The PDK used here is IHP SG13G2 with a modified .lib file: the timing, capacitance and power values were changed, while the .lef, .gds and wire RC files are unchanged. All results below are for the modified .lib, and differ from what the original PDK gives.

[src/rtl/mips_multicycle_ctrl.sv]
// Multi-cycle sequencing controller for the MIPS core: steps each instruction through
// fetch/decode/execute/memory/write-back and drives every datapath enable and select.
module mips_multicycle_ctrl (
    input  logic        clock,
    input  logic        reset,
    input  logic [5:0]  op_code,
    input  logic [5:0]  funct,
    input  logic        zero,
    input  logic        mem_ready,
    output logic        mem_read,
    output logic        mem_write,
    output logic        i_or_d,
    output logic        ir_write,
    output logic        pc_en,
    output logic [1:0]  pc_source,
    output logic        alu_src_a,
    output logic [1:0]  alu_src_b,
    output logic [1:0]  alu_sel,
    output logic        reg_write,
    output logic [1:0]  reg_dst,
    output logic [1:0]  mem_to_reg,
    output logic        illegal,
    output logic [3:0]  state,
    output logic [31:0] retired
);

    typedef enum logic [3:0] {
        S_FETCH     = 4'd0,
        S_DECODE    = 4'd1,
        S_MEM_ADDR  = 4'd2,
        S_MEM_READ  = 4'd3,
        S_MEM_WB    = 4'd4,
        S_MEM_WRITE = 4'd5,
        S_EXEC_R    = 4'd6,
        S_EXEC_I    = 4'd7,
        S_ALU_WB    = 4'd8,
        S_BRANCH    = 4'd9,
        S_JUMP      = 4'd10
    } state_t;

    state_t cur, nxt;

    logic is_rtype, is_jr, is_load, is_store, is_imm, is_branch, is_jump, is_jal;
    logic retire_c;

    assign is_rtype  = (op_code == 6'b000000);
    assign is_jr     = is_rtype && (funct == 6'b001000);
    assign is_load   = (op_code == 6'b100011) || (op_code == 6'b100001) || (op_code == 6'b100000);
    assign is_store  = (op_code == 6'b101011) || (op_code == 6'b101001) || (op_code == 6'b101000);
    assign is_imm    = (op_code == 6'b001000) || (op_code == 6'b001010) || (op_code == 6'b001011) ||
                       (op_code == 6'b001100) || (op_code == 6'b001101) || (op_code == 6'b001111);
    assign is_branch = (op_code == 6'b000100) || (op_code == 6'b000101);
    assign is_jal    = (op_code == 6'b000011);
    assign is_jump   = (op_code == 6'b000010) || is_jal;

    assign state = cur;

    // Next state and per-state control; strobes are gated off while reset is high.
    always_comb begin
        nxt        = cur;
        mem_read   = 1'b0;
        mem_write  = 1'b0;
        i_or_d     = 1'b0;
        ir_write   = 1'b0;
        pc_en      = 1'b0;
        pc_source  = 2'b00;
        alu_src_a  = 1'b0;
        alu_src_b  = 2'b00;
        alu_sel    = 2'b00;
        reg_write  = 1'b0;
        reg_dst    = 2'b00;
        mem_to_reg = 2'b00;
        illegal    = 1'b0;
        unique case (cur)
            S_FETCH: begin
                mem_read  = 1'b1;
                alu_src_b = 2'b01;
                ir_write  = mem_ready;
                pc_en     = mem_ready;
                if (mem_ready) nxt = S_DECODE;
            end
            S_DECODE: begin
                alu_src_b = 2'b11;
                if (is_load || is_store) nxt = S_MEM_ADDR;
                else if (is_jr)          nxt = S_JUMP;
                else if (is_rtype)       nxt = S_EXEC_R;
                else if (is_imm)         nxt = S_EXEC_I;
                else if (is_branch)      nxt = S_BRANCH;
                else if (is_jump)        nxt = S_JUMP;
                else begin
                    nxt     = S_FETCH;
                    illegal = 1'b1;
                end
            end
            S_MEM_ADDR: begin
                alu_src_a = 1'b1;
                alu_src_b = 2'b10;
                nxt       = is_store ? S_MEM_WRITE : S_MEM_READ;
            end
            S_MEM_READ: begin
                mem_read = 1'b1;
                i_or_d   = 1'b1;
                if (mem_ready) nxt = S_MEM_WB;
            end
            S_MEM_WB: begin
                reg_write  = 1'b1;
                mem_to_reg = 2'b11;
                nxt        = S_FETCH;
            end
            S_MEM_WRITE: begin
                mem_write = 1'b1;
                i_or_d    = 1'b1;
                if (mem_ready) nxt = S_FETCH;
            end
            S_EXEC_R: begin
                alu_src_a = 1'b1;
                alu_sel   = 2'b10;
                nxt       = S_ALU_WB;
            end
            S_EXEC_I: begin
                alu_src_a = 1'b1;
                alu_src_b = 2'b10;
                alu_sel   = 2'b10;
                nxt       = S_ALU_WB;
            end
            S_ALU_WB: begin
                reg_write = 1'b1;
                reg_dst   = is_rtype ? 2'b11 : 2'b00;
                nxt       = S_FETCH;
            end
            S_BRANCH: begin
                alu_src_a = 1'b1;
                alu_sel   = 2'b01;
                pc_source = 2'b01;
                pc_en     = (op_code == 6'b000101) ? ~zero : zero;
                nxt       = S_FETCH;
            end
            S_JUMP: begin
                pc_en = 1'b1;
                if (is_jr) begin
                    pc_source = 2'b11;
                end else begin
                    pc_source = 2'b10;
                    if (is_jal) begin
                        reg_write  = 1'b1;
                        reg_dst    = 2'b01;
                        mem_to_reg = 2'b01;
                    end
                end
                nxt = S_FETCH;
            end
            default: nxt = S_FETCH;
        endcase
        if (reset) begin
            mem_read  = 1'b0;
            mem_write = 1'b0;
            ir_write  = 1'b0;
            pc_en     = 1'b0;
            reg_write = 1'b0;
            illegal   = 1'b0;
        end
    end

    // An instruction completes on any return to FETCH except the illegal-opcode path.
    assign retire_c = (nxt == S_FETCH) && (cur != S_FETCH) && (cur != S_DECODE);

    always_ff @(posedge clock) begin
        if (reset) begin
            cur     <= S_FETCH;
            retired <= 32'd0;
        end else begin
            cur <= nxt;
            if (retire_c) retired <= retired + 32'd1;
        end
    end

endmodule

[config.mk]
export PLATFORM = ihp-sg13g2
export DESIGN_NAME = mips_multicycle_ctrl
export DESIGN_NICKNAME = d
export VERILOG_FILES = /design/src/rtl/mips_multicycle_ctrl.sv
export SDC_FILE = /design/constraint.sdc
export NUM_CORES = 1
export LEC_CHECK = 0
export BUFFER_PORTS_ARGS = -buffer_cell sg13g2_buf_2
export CORE_AREA = 24 24 127 130
export CTS_CLUSTER_DIAMETER = 50
export DETAILED_ROUTE_END_ITERATION = 10
export DIE_AREA = 0 0 151 154
export LIB_FILES = /design/modified/sg13g2_stdcell_typ_1p20V_25C.lib
export PLACE_DENSITY = 0.64
export SLEW_MARGIN = 20
export SYNTH_ARGS = -nofsm -noshare
export SYNTH_HDL_FRONTEND = slang
export SYNTH_SLANG_ARGS = --single-unit
[constraint.sdc]
create_clock -name clock -period 3.25 [get_ports clock]
set_clock_uncertainty 0.15 [all_clocks]
set_input_delay 0.4875 -clock clock [delete_from_list [all_inputs] [get_ports clock]]
set_output_delay 0.4875 -clock clock [all_outputs]
set_load 0.01 [all_outputs]
[ihp-sg13g2_excerpts/config.mk]
# From ihp-sg13g2/config.mk (excerpt)
# A value set with ?= is a default, which the design's own settings replace.
export DONT_USE_CELLS += \
sg13g2_lgcp_1 \
sg13g2_sighold \
sg13g2_slgcp_1 \
sg13g2_dfrbp_2
export IO_PLACER_V ?= Metal2
export IO_PLACER_H ?= Metal3
export CORE_MARGIN ?= 17.5
export PLACE_DENSITY ?= 0.65
export MIN_ROUTING_LAYER    ?= Metal2
export MAX_ROUTING_LAYER    ?= Metal5
[ihp-sg13g2_excerpts/tech.lef]
# From ihp-sg13g2/lef/sg13g2_tech.lef (excerpt)
LAYER Metal1
  TYPE ROUTING ;
  DIRECTION HORIZONTAL ;
  PITCH 0.42 ;
  WIDTH 0.16 ;
END Metal1
LAYER Metal2
  TYPE ROUTING ;
  DIRECTION VERTICAL ;
  PITCH 0.48 ;
  WIDTH 0.20 ;
END Metal2
LAYER Metal3
  TYPE ROUTING ;
  DIRECTION HORIZONTAL ;
  PITCH 0.42 ;
  WIDTH 0.20 ;
END Metal3
LAYER Metal4
  TYPE ROUTING ;
  DIRECTION VERTICAL ;
  PITCH 0.48 ;
  WIDTH 0.20 ;
END Metal4
LAYER Metal5
  TYPE ROUTING ;
  DIRECTION HORIZONTAL ;
  PITCH 0.42 ;
  WIDTH 0.20 ;
END Metal5
# From ihp-sg13g2/lef/sg13g2_stdcell.lef (excerpt)
SITE CoreSite
  CLASS CORE ;
  SIZE 0.48 BY 3.78 ;
END CoreSite
[ihp-sg13g2_excerpts/setRC.tcl]
# From ihp-sg13g2/setRC.tcl (excerpt)
# Resistance in kohm and capacitance in pF, per um of wire. Final timing uses extracted values instead.
set_layer_rc -layer Metal2 -resistance 2.53519E-03 -capacitance 1.69121E-04
set_layer_rc -layer Metal3 -resistance 1.54329E-03 -capacitance 1.82832E-04
set_layer_rc -layer Metal4 -resistance 6.31424E-04 -capacitance 1.66454E-04
set_layer_rc -layer Metal5 -resistance 6.84051E-04 -capacitance 8.57431E-05
set_wire_rc -signal -resistance 2.07259E-03 -capacitance 1.73072E-04
set_wire_rc -clock -resistance 2.48603E-03 -capacitance 1.44812E-04
[ihp-sg13g2_excerpts/modified/cells.lib]
/* modified .lib: these are not the original PDK's values */
/* An excerpt, not the whole library; the values are the modified ones that the flow read. It holds,
   for a selection of cell families, the type with the most total area after synthesis (run 1). Some
   cells of the worst setup path after layout (run 1) are included. Some of that path's arcs have
   their delay table, with only the index points near the path's slews and loads. The other tables
   are samples, cut to their first index points. Other cells, attributes and tables are omitted. */
/* /design/modified/sg13g2_stdcell_typ_1p20V_25C.lib (modified) */
library (sg13g2_stdcell_typ_1p20V_25C) {
  delay_model : table_lookup;
  capacitive_load_unit (1,pf);
  leakage_power_unit : "1pW";
  time_unit : "1ns";
  voltage_unit : "1V";
  nom_voltage : 1.2;
  power_lut_template (POWER_7x7ds1) {
    variable_1 : input_transition_time;
    variable_2 : total_output_net_capacitance;
  }
  lu_table_template (TIMING_DELAY_7x7ds1) {
    variable_1 : input_net_transition;
    variable_2 : total_output_net_capacitance;
  }
  power_lut_template (passive_POWER_7x1ds1) {
    variable_1 : input_transition_time;
  }
  cell (sg13g2_a21oi_1) {
    area : 9.072;
    cell_leakage_power : 171.716;
    pin (Y) {
      direction : "output";
      function : "!((A1*A2)+B1)";
      timing () {
        related_pin : "A1";
        timing_sense : negative_unate;
        timing_type : combinational;
        cell_rise (TIMING_DELAY_7x7ds1) {
          index_1 ("0.0186, 0.0966, 0.174");
          index_2 ("0.001, 0.0234");
          values ( \
            "0.0314298, 0.119731", \
            "0.048674, 0.141479", \
            "0.0581135, 0.159763" \
          );
        }
      }
    }
    pin (A1) {
      direction : "input";
      capacitance : 0.00295364;
      rise_capacitance : 0.0029262;
      fall_capacitance : 0.00298108;
    }
    pin (A2) {
      direction : "input";
      capacitance : 0.0029885;
      rise_capacitance : 0.0030339;
      fall_capacitance : 0.0029431;
    }
    pin (B1) {
      direction : "input";
      capacitance : 0.00282072;
      rise_capacitance : 0.00288982;
      fall_capacitance : 0.00275163;
    }
  }
  cell (sg13g2_and2_1) {
    area : 9.072;
    cell_leakage_power : 173.389;
    pin (X) {
      direction : "output";
      function : "(A*B)";
      timing () {
        related_pin : "A";
        timing_sense : positive_unate;
        timing_type : combinational;
        cell_rise (TIMING_DELAY_7x7ds1) {
          index_1 ("0.0966, 0.174, 0.3294, 0.6408");
          index_2 ("0.001, 0.0234");
          values ( \
            "0.120154, 0.205259", \
            "0.145925, 0.232038", \
            "0.182349, 0.27202", \
            "0.230915, 0.329446" \
          );
        }
      }
    }
    pin (A) {
      direction : "input";
      capacitance : 0.00241543;
      rise_capacitance : 0.00241715;
      fall_capacitance : 0.0024137;
    }
    pin (B) {
      direction : "input";
      capacitance : 0.00240931;
      rise_capacitance : 0.00246002;
      fall_capacitance : 0.0023586;
    }
  }
  cell (sg13g2_buf_1) {
    area : 7.2576;
    cell_leakage_power : 230.563;
    pin (X) {
      direction : "output";
      function : "A";
    }
    pin (A) {
      direction : "input";
      capacitance : 0.00230866;
      rise_capacitance : 0.00233858;
      fall_capacitance : 0.00227873;
    }
  }
  cell (sg13g2_buf_2) {
    area : 9.072;
    pin (X) {
      direction : "output";
      function : "A";
      timing () {
        related_pin : "A";
        timing_sense : positive_unate;
        timing_type : combinational;
        cell_rise (TIMING_DELAY_7x7ds1) {
          index_1 ("0.0186, 0.0966");
          index_2 ("0.001, 0.0468");
          values ( \
            "0.0560683, 0.126202", \
            "0.0935084, 0.164723" \
          );
        }
        cell_fall (TIMING_DELAY_7x7ds1) {
          index_1 ("0.0186, 0.0966");
          index_2 ("0.001, 0.0468");
          values ( \
            "0.0610477, 0.122568", \
            "0.0973287, 0.160149" \
          );
        }
      }
    }
    pin (A) {
      direction : "input";
      capacitance : 0.00267165;
      rise_capacitance : 0.00271626;
      fall_capacitance : 0.00262703;
    }
  }
  cell (sg13g2_dfrbpq_1) {
    area : 48.9888;
    cell_leakage_power : 510.516;
    pin (Q) {
      direction : "output";
      function : "IQ";
      timing () {
        related_pin : "CLK";
        timing_sense : non_unate;
        timing_type : rising_edge;
        cell_rise (TIMING_DELAY_7x7ds1) {
          index_1 ("0.0186, 0.0966, 0.174");
          index_2 ("0.001, 0.0234, 0.039");
          values ( \
            "0.104729, 0.148443, 0.177464", \
            "0.129902, 0.174, 0.2031", \
            "0.1471, 0.191118, 0.22021" \
          );
        }
      }
    }
    pin (CLK) {
      direction : "input";
      capacitance : 0.00191108;
      rise_capacitance : 0.00204885;
      fall_capacitance : 0.00175034;
      internal_power () {
        rise_power (passive_POWER_7x1ds1) {
          index_1 ("0.0186, 0.0966, 0.174");
          values ( \
            "0.0102735, 0.00991427, 0.00993882" \
          );
        }
      }
    }
    pin (D) {
      direction : "input";
      capacitance : 0.000979538;
      rise_capacitance : 0.000972576;
      fall_capacitance : 0.000986507;
    }
    pin (RESET_B) {
      direction : "input";
      capacitance : 0.0035098;
      rise_capacitance : 0.00351665;
      fall_capacitance : 0.00350408;
    }
    ff (IQ,IQN) {
      clear : "RESET_B'";
      clocked_on : "CLK";
      next_state : "D";
    }
  }
  cell (sg13g2_inv_1) {
    area : 5.4432;
    cell_leakage_power : 81.2741;
    pin (Y) {
      direction : "output";
      function : "!(A)";
      timing () {
        related_pin : "A";
        timing_sense : negative_unate;
        timing_type : combinational;
        cell_rise (TIMING_DELAY_7x7ds1) {
          index_1 ("0.0186, 0.0966, 0.174");
          index_2 ("0.001, 0.0234");
          values ( \
            "0.0133671, 0.055183", \
            "0.0258917, 0.0827964", \
            "0.0321485, 0.10467" \
          );
        }
      }
    }
    pin (A) {
      direction : "input";
      capacitance : 0.00200722;
      rise_capacitance : 0.00204344;
      fall_capacitance : 0.001971;
    }
  }
  cell (sg13g2_mux2_1) {
    area : 18.144;
    cell_leakage_power : 354.728;
    pin (X) {
      direction : "output";
      function : "(!S*A0)+(S*A1)";
      timing () {
        related_pin : "A0";
        timing_sense : positive_unate;
        timing_type : combinational;
        cell_rise (TIMING_DELAY_7x7ds1) {
          index_1 ("0.0186, 0.0966");
          index_2 ("0.001, 0.0234, 0.039");
          values ( \
            "0.0909821, 0.172309, 0.223429", \
            "0.13188, 0.213591, 0.264821" \
          );
        }
      }
    }
    pin (A0) {
      direction : "input";
      capacitance : 0.00225225;
      rise_capacitance : 0.00228664;
      fall_capacitance : 0.00221784;
    }
    pin (A1) {
      direction : "input";
      capacitance : 0.00233653;
      rise_capacitance : 0.00237079;
      fall_capacitance : 0.00230228;
    }
    pin (S) {
      direction : "input";
      capacitance : 0.00409075;
      rise_capacitance : 0.00412824;
      fall_capacitance : 0.00405326;
    }
  }
  cell (sg13g2_nand2_1) {
    area : 7.2576;
    cell_leakage_power : 119.431;
    pin (Y) {
      direction : "output";
      function : "!(A*B)";
    }
    pin (A) {
      direction : "input";
      capacitance : 0.00277049;
      rise_capacitance : 0.00281053;
      fall_capacitance : 0.00273045;
    }
    pin (B) {
      direction : "input";
      capacitance : 0.002859;
      rise_capacitance : 0.00297219;
      fall_capacitance : 0.00274579;
    }
  }
  cell (sg13g2_nand4_1) {
    area : 10.8864;
    pin (Y) {
      direction : "output";
      function : "!(A*B*C*D)";
      timing () {
        related_pin : "C";
        timing_sense : negative_unate;
        timing_type : combinational;
        cell_fall (TIMING_DELAY_7x7ds1) {
          index_1 ("0.0186, 0.0966");
          index_2 ("0.001, 0.0234");
          values ( \
            "0.0863168, 0.280254", \
            "0.114276, 0.312941" \
          );
        }
      }
    }
    pin (A) {
      direction : "input";
      capacitance : 0.00275619;
      rise_capacitance : 0.00278637;
      fall_capacitance : 0.002726;
    }
    pin (B) {
      direction : "input";
      capacitance : 0.00288993;
      rise_capacitance : 0.0029827;
      fall_capacitance : 0.00279714;
    }
    pin (C) {
      direction : "input";
      capacitance : 0.00290791;
      rise_capacitance : 0.00301288;
      fall_capacitance : 0.00280293;
    }
    pin (D) {
      direction : "input";
      capacitance : 0.00287937;
      rise_capacitance : 0.00299642;
      fall_capacitance : 0.00276232;
    }
  }
  cell (sg13g2_nor2_1) {
    area : 7.2576;
    cell_leakage_power : 109.459;
    pin (Y) {
      direction : "output";
      function : "!(A+B)";
      internal_power () {
        related_pin : "B";
        rise_power (POWER_7x7ds1) {
          index_1 ("0.0186, 0.0966");
          index_2 ("0.001, 0.0234");
          values ( \
            "0.00133116, 0.00158014", \
            "0.00128145, 0.00142919" \
          );
        }
      }
    }
    pin (A) {
      direction : "input";
      capacitance : 0.00291905;
      rise_capacitance : 0.00289169;
      fall_capacitance : 0.00294641;
    }
    pin (B) {
      direction : "input";
      capacitance : 0.0028023;
      rise_capacitance : 0.00287306;
      fall_capacitance : 0.00273153;
    }
  }
  cell (sg13g2_nor3_1) {
    area : 9.072;
    pin (Y) {
      direction : "output";
      function : "!(A+B+C)";
      timing () {
        related_pin : "B";
        timing_sense : negative_unate;
        timing_type : combinational;
        cell_rise (TIMING_DELAY_7x7ds1) {
          index_1 ("0.0186, 0.0966");
          index_2 ("0.001, 0.0234");
          values ( \
            "0.0627693, 0.237745", \
            "0.084905, 0.263027" \
          );
        }
      }
    }
    pin (A) {
      direction : "input";
      capacitance : 0.00289054;
      rise_capacitance : 0.00285132;
      fall_capacitance : 0.00292975;
    }
    pin (B) {
      direction : "input";
      capacitance : 0.00290137;
      rise_capacitance : 0.00289214;
      fall_capacitance : 0.0029106;
    }
    pin (C) {
      direction : "input";
      capacitance : 0.00278281;
      rise_capacitance : 0.00285713;
      fall_capacitance : 0.00270849;
    }
  }
  cell (sg13g2_o21ai_1) {
    area : 9.072;
    cell_leakage_power : 149.435;
    pin (Y) {
      direction : "output";
      function : "!((A1+A2)*B1)";
      timing () {
        related_pin : "A2";
        timing_sense : negative_unate;
        timing_type : combinational;
        cell_rise (TIMING_DELAY_7x7ds1) {
          index_1 ("0.174, 0.3294, 0.6408");
          index_2 ("0.001, 0.0234");
          values ( \
            "0.0868336, 0.229436", \
            "0.110661, 0.281194", \
            "0.145827, 0.36383" \
          );
        }
      }
    }
    pin (A1) {
      direction : "input";
      capacitance : 0.00266352;
      rise_capacitance : 0.0027367;
      fall_capacitance : 0.00259035;
    }
    pin (A2) {
      direction : "input";
      capacitance : 0.00263907;
      rise_capacitance : 0.00278676;
      fall_capacitance : 0.00249139;
    }
    pin (B1) {
      direction : "input";
      capacitance : 0.00253561;
      rise_capacitance : 0.0026067;
      fall_capacitance : 0.00246452;
    }
  }
  cell (sg13g2_or4_1) {
    area : 14.5152;
    cell_leakage_power : 135.279;
    pin (X) {
      direction : "output";
      function : "(A+B+C+D)";
      timing () {
        related_pin : "A";
        timing_sense : positive_unate;
        timing_type : combinational;
        cell_rise (TIMING_DELAY_7x7ds1) {
          index_1 ("0.0186, 0.0966");
          index_2 ("0.001, 0.0234, 0.039");
          values ( \
            "0.085113, 0.172861, 0.228534", \
            "0.139394, 0.226949, 0.282641" \
          );
        }
      }
    }
    pin (A) {
      direction : "input";
      capacitance : 0.00219967;
      rise_capacitance : 0.00221087;
      fall_capacitance : 0.00218848;
    }
    pin (B) {
      direction : "input";
      capacitance : 0.00212258;
      rise_capacitance : 0.00215241;
      fall_capacitance : 0.00209275;
    }
    pin (C) {
      direction : "input";
      capacitance : 0.00209473;
      rise_capacitance : 0.00213806;
      fall_capacitance : 0.00205141;
    }
    pin (D) {
      direction : "input";
      capacitance : 0.00202495;
      rise_capacitance : 0.00211358;
      fall_capacitance : 0.00193631;
    }
  }
  cell (sg13g2_tiehi) {
    area : 7.2576;
    cell_leakage_power : 115.552;
    pin (L_HI) {
      direction : "output";
      function : "1";
    }
  }
  cell (sg13g2_xor2_1) {
    area : 14.5152;
    cell_leakage_power : 225.477;
    pin (X) {
      direction : "output";
      function : "(A^B)";
      timing () {
        related_pin : "A";
        timing_sense : non_unate;
        timing_type : combinational;
        cell_rise (TIMING_DELAY_7x7ds1) {
          index_1 ("0.0186, 0.0966");
          index_2 ("0.001, 0.0234");
          values ( \
            "0.0698842, 0.226894", \
            "0.103934, 0.266283" \
          );
        }
      }
      internal_power () {
        related_pin : "B";
        rise_power (POWER_7x7ds1) {
          index_1 ("0.0186, 0.0966, 0.174");
          index_2 ("0.001, 0.0234");
          values ( \
            "0.00749577, 0.00705409", \
            "0.00676067, 0.00670211", \
            "0.00659648, 0.00661882" \
          );
        }
      }
    }
    pin (A) {
      direction : "input";
      capacitance : 0.00436641;
      rise_capacitance : 0.00441837;
      fall_capacitance : 0.00431443;
    }
    pin (B) {
      direction : "input";
      capacitance : 0.00390306;
      rise_capacitance : 0.00396475;
      fall_capacitance : 0.00384138;
    }
  }
}
Results with the modified .lib:
After elaboration in Yosys (flattened, before gate mapping)
Index checks and enable logic that the tools add are counted.
{ "word_totals": {"regBits": 36, "inputBits": 16, "out_inout_bits": 54, "elab_cells": 100} }
{ "classes": {"addsub": 1, "n_eq_ne": 28, "n_mux": 43, "bitwise_logic": 1, "reduce_logical": 25} }
{ "ops": {"columns": ["cell", "n"], "rows": [
  ["$eq 6x4->1 const B", 7],
  ["$eq 6x6->1 const B", 6],
  ["$mux 4", 9],
  ["$add 32x1->32 const B", 1],
  ["$mux 1", 24],
  ["$pmux 4 s6", 1],
  ["$eq 4x3->1 const B", 4],
  ["$pmux 2 s2", 4],
  ["$eq 4x4->1 const B", 3],
  ["$eq 6x2->1 const B", 2],
  ["$eq 6x3->1 const B", 2],
  ["$logic_or 1x1->1", 12],
  ["$reduce_or 2->1", 5],
  ["$eq 4x2->1 const B", 2],
  ["$logic_not 4->1", 2],
  ["$logic_not 6->1", 1],
  ["$pmux 2 s3", 1],
  ["$eq 4x1->1 const B", 1],
  ["$ne 4x1->1 const B", 1],
  ["$reduce_bool 4->1", 1],
  ["$reduce_or 4->1", 1],
  ["$logic_and 1x1->1", 3],
  ["$mux 3", 1],
  ["$pmux 1 s3", 1],
  ["other kinds (3)", 3]
]} }

Logic depth before layout (Yosys ltp)
Gate-level depths: netlist (run 1).
{ "logic_depth": {"word_depth": 14, "mapped_depth": 8} }

Worst setup path before layout (run 1)
Ideal clock, no wire load.
{ "synth_timing": {"path_kind": "in2out", "from": "input port reset", "to": "output port mem_write", "arrival_ns": 1.150, "required_ns": 2.612, "path_slack_ns": 1.463, "cell_stages": 5, "n_path_buf": 4, "cell_sequence": "buf_1 -> buf_1 -> buf_1 -> buf_1 -> nor2_1"} }
{ "synth_via": {"elab_chain_cells": 1} }
{ "synth_lines": {"columns": ["element", "line_no", "text"], "rows": [
  ["from (decl)", "5", "input logic reset,"],
  ["$mux 1", "154", "if (reset) begin"],
  ["to (decl)", "11", "output logic mem_write,"]
]} }
Every way passes these cells.

Worst setup path in the final report (run 1)
{ "layout_timing": {"from": "input port op_code[5]", "to": "output port pc_source[0]"} }
{ "layout_via": {"elab_chain_cells": 4} }
{ "layout_lines": {"columns": ["element", "line_no", "text"], "rows": [
  ["from (decl)", "6", "input logic [5:0] op_code,"],
  ["$logic_not 6->1", "46", "assign is_rtype = (op_code == 6'b000000);"],
  ["$logic_and 1x1->1", "47", "assign is_jr = is_rtype && (funct == 6'b001000);"],
  ["$mux 1", "140", "if (is_jr) begin"],
  ["$pmux 2 s2", "74", "unique case (cur)"],
  ["to (decl)", "15", "output logic [1:0] pc_source,"]
]} }
Every way passes these cells.

Use of the excerpt's cells after synthesis (run 1)
{ "synth_cells_by_type": {"columns": ["lib_cell", "n", "area_um2"], "rows": [
  ["dfrbpq_1", 36, 1763.6],
  ["nor2_1", 48, 348.4],
  ["xor2_1", 16, 232.2],
  ["nand2_1", 24, 174.2],
  ["nand4_1", 15, 163.3],
  ["o21ai_1", 18, 163.3],
  ["mux2_1", 8, 145.2],
  ["or4_1", 6, 87.1],
  ["nor3_1", 9, 81.6],
  ["buf_1", 11, 79.8],
  ["inv_1", 14, 76.2],
  ["and2_1", 8, 72.6],
  ["a21oi_1", 7, 63.5],
  ["buf_2", 2, 18.1],
  ["tiehi", 1, 7.3],
  ["types not in the excerpt (13)", 61, 644.0],
  ["all cells", 284, 4120.4]
]} }

Cell delays on the worst setup path of the routed design (run 1)
Extracted parasitics: loads include the wires, and delays are computed at the effective capacitance, not at the whole load.
{ "layout_launch": {"path_kind": "in2out", "input_arrival_ns": 0.4875} }
{ "layout_arcs": {"columns": ["lib_cell", "pins", "edge_in_out", "input_wire_delay_ns", "input_slew_ns", "load_cap_pF", "arc_delay_ns"], "rows": [
  ["buf_2", "A->X", "fall->fall", 0.0000, 0.0001, 0.0256, 0.0850],
  ["nor3_1", "B->Y", "fall->rise", 0.0003, 0.0504, 0.0183, 0.2079],
  ["and2_1", "A->X", "rise->rise", 0.0002, 0.2263, 0.0092, 0.1902],
  ["nand4_1", "C->Y", "rise->fall", 0.0001, 0.0664, 0.0124, 0.2033],
  ["o21ai_1", "A2->Y", "fall->rise", 0.0001, 0.1814, 0.0047, 0.1119],
  ["buf_2", "A->X", "rise->rise", 0.0000, 0.0838, 0.0165, 0.1114]
]} }
{ "layout_capture": {"arrival_ns": 1.3981, "required_ns": 2.6125, "path_slack_ns": 1.2144} }

Results with the modified .lib:
==> results of run 1 <==
power by group through the flow:
stage                     Sequential, uW  Combinational, uW  Clock (uW)
after global placement               567               50.2           0
final                                561               50.9         185
after detailed placement             567               50.7           0
after CTS                            560               50.8         193
after floorplan                      566               28.3           0
after global routing                 560               58.9         212
cells in the mapped netlist, types with 9 or more instances:
library cell,instances
nor3_1,9
dfrbpq_1,36
nor2_1,48
nand2_1,24
inv_1,14
nand3_1,13
nor2b_1,17
xor2_1,16
nand2b_1,10
buf_1,11
o21ai_1,18
nand4_1,15
worst register-to-register path, stage by stage, from the launching register on:
cell and delay, ns:
dfrbpq_1 0.17, nand2b_1 0.10, o21ai_1 0.23, nand4_1 0.41, buf_1 0.22, nor4_2 0.11, mux2_1 0.21
kinds of logic (layout without fill, tap and decap cells):
group	count (synthesis)	after routing	synth area share [%]
muxes	8	8	3.52
buffers and inverters	28	113	4.58
DFF	36	36	42.8
AOI/OAI and AO/OA	29	29	6.65
xor gates and xnor gates	20	20	7.05
other	1	36	0.176
and+or+nand+nor	162	162	35.2
routing by layer:
layer / wire length (um) / global-route usage [%] / up-vias / part of all wire [%]
Metal5: 0 / 0 / - / 0
Metal4: 100 / 0 / 0 / 1.1
Metal3: 3660 / 8.49 / 36 / 41
Metal2: 5120 / 13.5 / 933 / 58
Metal1: - / - / 1188 / -
worst paths after layout:
check | endpoint | slack (ns)
worst min register to register | state[3]$_SDFF_PP0_ | 0.11
worst min-delay path | state[3]$_SDFF_PP0_ | 0.11
worst max-delay path | pc_source[0] | 1.21
worst max register to register | retired[31]$_SDFFE_PP0P_ | 1.58
state kept, by name, summed over array words and instances, names as in the netlist:
| name | flops |
|---|---|
| retired | 32 |
| state | 4 |
area by class of cell:
type                            count  area, um2  share of cell area (%)
Sequential cell                    36       1760                    34.2
Multi-Input combinational cell    219       2160                    41.8
Timing Repair Buffer               86        749                    14.5
Tie cell                           36        261                    5.06
Inverter                           14       76.2                    1.48
Clock buffer                        9        131                    2.53
Clock inverter                      4       21.8                   0.422
through the flow:
stage / utilization (%) / power, uW / setup WS, ns
3_5_place_dp: 47.8 / 618 / 1.23
5_1_grt: 49.3 / 831 / 1.10
2_1_floorplan: - / 595 / 1.46
3_3_place_gp: 47.8 / 617 / 1.27
4_1_cts: 49.3 / 804 / 1.23
6_report: 49.3 / 796 / 1.21
==> metrics.txt, run 1 <==
Crit Path Class=in -> out; Overflow after GRT=0; most common cell after layout, fill and taps aside=buf_2; post-route ant nets=0; CP Cell Sequence=buf_2, nor3_1, and2_1, nand4_1, o21ai_1, buf_2; row cnt=27; min-delay worst type=reg -> reg; Max stage delay cell, worst path=nor3_1; Final TNS setup=0 ns; CP required=2.61 ns; post-synth top area share=42.8%; status=complete, no violations; CP top delay family=simple AND/OR/NAND/NOR gates; max-fanout violation count=0; Final Non-Filler Cells=404; internal cell power=672 uW; Routed WL=8880 um; DRT Pass-1 Iters=4; Avg Cell Area, Syn=14.5 um2; post-DR vias/cell=5.34; placed cell count=391; Slew @ Worst Pin=0.384 ns; Die Area=23,300 um2; max incr delay on CP=0.21 ns; hold_ws=0.109 ns; fin. max-slew vios=0; I/O pin total=70; Diodes inserted=0; global placement routability congestion=0.493; RSZ-0062 raised after global routing=no; area leader, netlist=dfrbpq_1; commonest cells after routing, fill and taps aside=buf_2, nor2_1, dfrbpq_1, tiehi, nand2_1; origin of the critical flop-to-flop path=state[2]$_SDFF_PP0_; largest net degree at the start of global routing=9; Critical path buffers and inverters=2; Final Cell Area=5160 um2; hold path depth=2; final setup vio count=0; Worst Reg2Reg Path Length in Cells=6; vias in the first global route=2,239; Levels on crit path=6; via count=2,157; CP Launch Type=input pin; share of cells above drive strength 1=19.8%; dpl cell area=5010 um2; post-route clock period utilization=62.6%; Crit path top cell by count=buf_2; Die X=151 um; CP arrival=1.40 ns; hold_buf cts=0; Final Hold Viols=0; clock latency at the later pin of the worst-skew pair=0.22 ns; #FFs+latches synth=36; Crit. Startpoint=op_code[5]; H-tree levels=3; crit end category=primary output; Peak VDD IR=0.00588 V; Pwr per Cell Area=154 nW/um2; sw frac=15.6%; chip height=154 um; Crit Path Max Fanout=6; top post-synthesis cells by area=dfrbpq_1, nor2_1, xor2_1; CTS Root Cell=buf_4; Worst slew margin=84.7%; Psw=124 uW; postcts setup bufs=0; first-pass GRT wire length=14,000 um; DP Wirelength=7130 um; clock network fraction of total power=23.2%; core box area=10,500 um2; Final Critical Period=2.04 ns; fillers=665; nets=418; post-synthesis sequential area ratio=42.8%; sequential power share=70.4%; predominant post-synthesis flop cell=dfrbpq_1; Clock Tree Buf Depth=2; Post-Synthesis Cells=284; DR DRC count=0; Max Cap Viol=0; total clock sinks=36; combinational share of power=6.4%; CTS resizes=0; Yosys cell types=28; Avg WL per Cell=22.0 um; min-delay src=state[1]$_SDFF_PP0_; clock slew at reported path FFs=0.04 ns; CTS Buf Count=9; Leak=0.657 uW; IO Port Bufs=69; initial core utilization=39.3%; num tapcells=0; FMAX=0.491 GHz; Initial DRC Count=96; CTS tree=done; Syn. warnings=1; synthesized cell area=4120 um2; initial antenna violation count=0; Area Growth Syn to Fin=25.3%; Total GRT Usage=5.38%
No activity file was read; power rests on OpenSTA's default activity.
==> inputs of run 2 (changes only) <==
Settings changed: PLACE_DENSITY 0.64 to 0.67.
Clock period 3.25 ns to 1.8 ns, I/O delays scaled along.
Results with the modified .lib:
==> run 2 against run 1 <==
Compared with the run above:
- cell area rose by 0.46%
- combinational power grew 81%
- non-clock buffer count rose by 2
- wire length decreased by 1.6%
- power is 80% higher
- sequential power up 80%
- global-route usage about the same
- register-to-register slack lost 1.2 ns
- first-iteration DRC count is 46% higher
- final cell count rose by 0.50%
- sequential share of layout area shrank 0.16 points
- clock-buffer cell count is the same
- critical endpoint is now pc_en
- largest power group unchanged
==> metrics.txt, run 2 (synthesis results as in run 1) <==
Reg with most FFs=retired; vias in the first global route=2,218; CP Launch Type=register; Overflow after GRT=0; fin. max-slew vios=0; CP Cell Sequence=buf_1, nor2b_1, nand2_1, inv_1, a22oi_1, nor2_1, buf_2; hold_ws=0.0452 ns; post-route clock period utilization=88.2%; clock latency at the later pin of the worst-skew pair=0.23 ns; Total GRT Usage=5.37%; Crit Path Class=reg -> out; row cnt=27; share of cells above drive strength 1=20.2%; final setup vio count=0; initial antenna violation count=0; min-delay worst type=in -> reg; CTS Buf Count=9; CP required=1.38 ns; commonest cells after routing, fill and taps aside=buf_2, nor2_1, dfrbpq_1, tiehi, nand2_1; first-pass GRT wire length=13,900 um; post-DR vias/cell=5.17; CP arrival=1.17 ns; Die X=151 um; CTS resizes=0; global placement routability congestion=0.510; post-route ant nets=0; crit end category=primary output; FMAX=0.630 GHz; nets=420; Final Core Density=49.5%; Slew @ Worst Pin=0.356 ns; via count=2,101; IO Port Bufs=69; CTS tree=done; initial core utilization=39.3%; dpl cell area=5030 um2; num tapcells=0; DR DRC count=0; Setup WS pre-CTS=0.228 ns; CTS Root Cell=buf_4; H-tree levels=3; clock slew at reported path FFs=0.03 ns; Leak=0.650 uW; Max Cap Viol=0; Initial DRC Count=140; fillers=673; wl on Metal2=5060 um; hold path depth=2; Setup WS post-layout=0.213 ns; Routed WL=8740 um; Largest register FFs=32; total clock sinks=36; Avg WL per Cell=21.5 um; routed wl Metal4=81 um; Crit Path Max Fanout=8; Final Cell Area=5190 um2; Area Growth Syn to Fin=25.9%; Final TNS setup=0 ns; hold_buf cts=0; status=complete, no violations; chip height=154 um; RSZ-0062 raised after global routing=no; Metal3 routed WL=3600 um; Clock Tree Buf Depth=2; Final Hold Viols=0; Pwr per Cell Area=276 nW/um2; Diodes inserted=0; postcts setup bufs=0; Peak VDD IR=0.00285 V; Max stage delay cell, worst path=nor2b_1; largest net degree at the start of global routing=9; Final Critical Period=1.59 ns; Worst Reg2Reg Path Length in Cells=7; DP Wirelength=7230 um; DRT Pass-1 Iters=4; core box area=10,500 um2; Die Area=23,300 um2; max incr delay on CP=0.21 ns; most common cell after layout, fill and taps aside=buf_2; I/O pin total=70; max-fanout violation count=0; Worst slew margin=85.8%
==> run 2: changes by cell type in the layout (fill, tap and decap cells not counted), sizes merged <==
cell and delta:
buf +2
==> run 2: final cells by class <==
type | count | area, um2 | area share, %
inverters | 14 | 76.2 | 1.47
flip-flops and latches | 36 | 1760 | 34.0
clock buffers | 9 | 131 | 2.52
tie cells | 36 | 261 | 5.04
repair buffers | 88 | 773 | 14.9
multi-input cells | 219 | 2160 | 41.7
clock inverters | 4 | 21.8 | 0.420
==> run 2: where the power goes <==
group	internal (uW)	switching, uW	total (uW)
registers	1010	3.25	1010
clock network	169	158	328
logic	33.8	58.2	92.1
==> run 2: worst max-delay path, delay by kind of cell (launching register included) <==
family	cells	cell delay [ns]
and+or+nand+nor	3	0.43
buffers and inverters	3	0.29
DFF	1	0.17
AOI/OAI and AO/OA	1	0.05
==> run 2: path summary, 6_finish.rpt <==
kind	slack (ns)	from	to
min reg2reg	0.12	retired[5]$_SDFFE_PP0P_	retired[5]$_SDFFE_PP0P_
max reg2reg	0.38	retired[4]$_SDFFE_PP0P_	retired[30]$_SDFFE_PP0P_
max	0.21	state[0]$_SDFF_PP0_	pc_en
min	0.05	reset	state[0]$_SDFF_PP0_
==> run 2: metrics by stage <==
step,std cells,total power (uW)
2_1_floorplan,319,1070
3_3_place_gp,393,1110
3_5_place_dp,393,1110
4_1_cts,406,1450
5_1_grt,406,1490
6_report,406,1430
==> run 2: layer usage <==
metal	part of all wire (%)	GRT usage, %
Metal3	41	8.28
Metal4	0.93	0
Metal5	0	0
Metal2	58	13.7
==> inputs of run 3 (changes only) <==
Settings changed: CTS_BUF_LIST from default to sg13g2_buf_4 sg13g2_buf_8, PLACE_DENSITY 0.67 to 0.64.
Clock period 1.8 ns to 1.64 ns, I/O delays scaled along.
Results with the modified .lib:
==> run 3 against run 2 <==
Compared with the run above:
- register-to-register slack worse by 0.21 ns
- first-iteration DRC count down 26%
- cell area up 0.28%
- clock-buffer cell count unchanged
- via count up 0.90%
- non-clock buffer count up 2
- wire length up 2.6%
- worst hold slack better by 0.050 ns
- final cell count up 0.49%
- sequential cell count unchanged
- core utilization up 0.14 points
- combinational power up 11%
==> metrics.txt, run 3 (synthesis results as in run 1) <==
vias in the first global route=2,263; crit end category=primary output; first-pass GRT wire length=14,100 um; core box area=10,500 um2; post-DR vias/cell=5.20; clock slew at reported path FFs=0.03 ns; Critical path buffers and inverters=2; Final Core Density=49.6%; Worst slew margin=86.6%; CP required=1.24 ns; CP top delay family=simple AND/OR/NAND/NOR gates; I/O pin total=70; DR DRC count=0; Final Hold Viols=0; Max Cap Viol=0; Reg with most FFs=retired; H-tree levels=3; post-route ant nets=0; Final Critical Period=1.50 ns; IO Port Bufs=69; routed wl Metal4=175 um; CP arrival=1.11 ns; fin. max-slew vios=0; nets=422; CTS Root Cell=buf_4; initial antenna violation count=0; Routed WL=8970 um; wl on Metal2=5060 um; largest net degree at the start of global routing=9; max-fanout violation count=0; post-route clock period utilization=91.6%; Peak VDD IR=0.00347 V; Initial DRC Count=104; Setup WS pre-CTS=0.137 ns; Tot Pwr=1580 uW; share of cells above drive strength 1=20.6%; max incr delay on CP=0.21 ns; Metal3 routed WL=3730 um; Slew @ Worst Pin=0.336 ns; Die X=151 um; min-delay worst type=in -> reg; chip height=154 um; Largest register FFs=32; Area Growth Syn to Fin=26.2%; row cnt=27; Crit Path Max Fanout=6; Pwr per Cell Area=304 nW/um2; CP Launch Type=input pin; global placement routability congestion=0.494; initial core utilization=39.3%; total clock sinks=36; fillers=641; Crit Path Class=in -> out; CTS Buf Count=9; most common cell after layout, fill and taps aside=buf_2; hold_buf cts=0; Max stage delay cell, worst path=nor3_1; FMAX=0.666 GHz; Setup WS post-layout=0.138 ns; Diodes inserted=0; status=complete, no violations; Crit path top cell by count=buf_2; DP Wirelength=7280 um; Die Area=23,300 um2; Overflow after GRT=0; Total GRT Usage=5.42%; num tapcells=0; DRT Pass-1 Iters=4; Final TNS setup=0 ns; clock latency at the later pin of the worst-skew pair=0.22 ns; final setup vio count=0; CTS tree=done; Avg WL per Cell=22.0 um; Clock Tree Buf Depth=2; commonest cells after routing, fill and taps aside=buf_2, nor2_1, dfrbpq_1, tiehi, nand2_1; Leak=0.660 uW; via count=2,120; CP Cell Sequence=buf_2, nor3_1, and2_1, nand4_1, o21ai_1, buf_2
-- run 3: changes by cell type in the layout (fill, tap and decap cells not counted), sizes merged --
cell,delta
buf,+2
-- run 3: per-layer routing --
metal   vias up  global-route usage, %  part of all wire (%)
Metal4        0                 0.0777                   2.0
Metal5        -                      0                     0
Metal2      890                   14.1                    56
Metal3       33                   8.12                    42
Metal1     1197                      -                     -
-- run 3: area by class of cell --
type                            instances  area (um2)  area share [%]
Sequential cell                        36        1760            33.9
Clock inverter                          4        21.8           0.419
Inverter                               14        76.2            1.46
Multi-Input combinational cell        219        2160            41.6
Tie cell                               36         261            5.02
Clock buffer                            9         131            2.51
Timing Repair Buffer                   90         784            15.1
-- run 3: stage by stage --
| step | cell area [um2] | hold WS [ns] | cells |
|---|---|---|---|
| after floorplan | 4370 | 0.112 | 319 |
| after global placement | 5040 | 0.115 | 394 |
| after detailed placement | 5040 | 0.122 | 394 |
| after CTS | 5190 | 0.0806 | 407 |
| after global routing | 5200 | 0.0946 | 408 |
| final | 5200 | 0.0957 | 408 |
-- run 3: power breakdown --
| part | internal [uW] | switching [uW] |
|---|---|---|
| combinational | 38.1 | 63.9 |
| clock | 186 | 181 |
| sequential | 1110 | 3.94 |
| total | 1330 | 248 |
-- run 3: timing repair --
action,CTS,global route
setup buffers,0,1
setup endpoints to repair,0,4
endpoints found under the hold margin,0,0
resized for setup,0,1
-- run 3: worst reg2reg max path, stage by stage, from the launching register on --
cell and delay [ns]:
dfrbpq_1 0.14, nand4_1 0.19, nor3_2 0.17, nand4_1 0.14
buf_1 0.17, buf_1 0.13, nor3_1 0.09, mux2_1 0.20
-- run 3: worst paths after layout --
| kind | from | to | slack [ns] | depth (start not counted) |
|---|---|---|---|---|
| setup / recovery | op_code[5] | pc_source[0] | 0.14 | 6 |
| hold / removal | op_code[4] | state[0]$_SDFF_PP0_ | 0.1 | 4 |
| hold reg to reg | retired[16]$_SDFFE_PP0P_ | retired[16]$_SDFFE_PP0P_ | 0.13 | 2 |
| setup reg to reg | retired[4]$_SDFFE_PP0P_ | retired[25]$_SDFFE_PP0P_ | 0.17 | 7 |
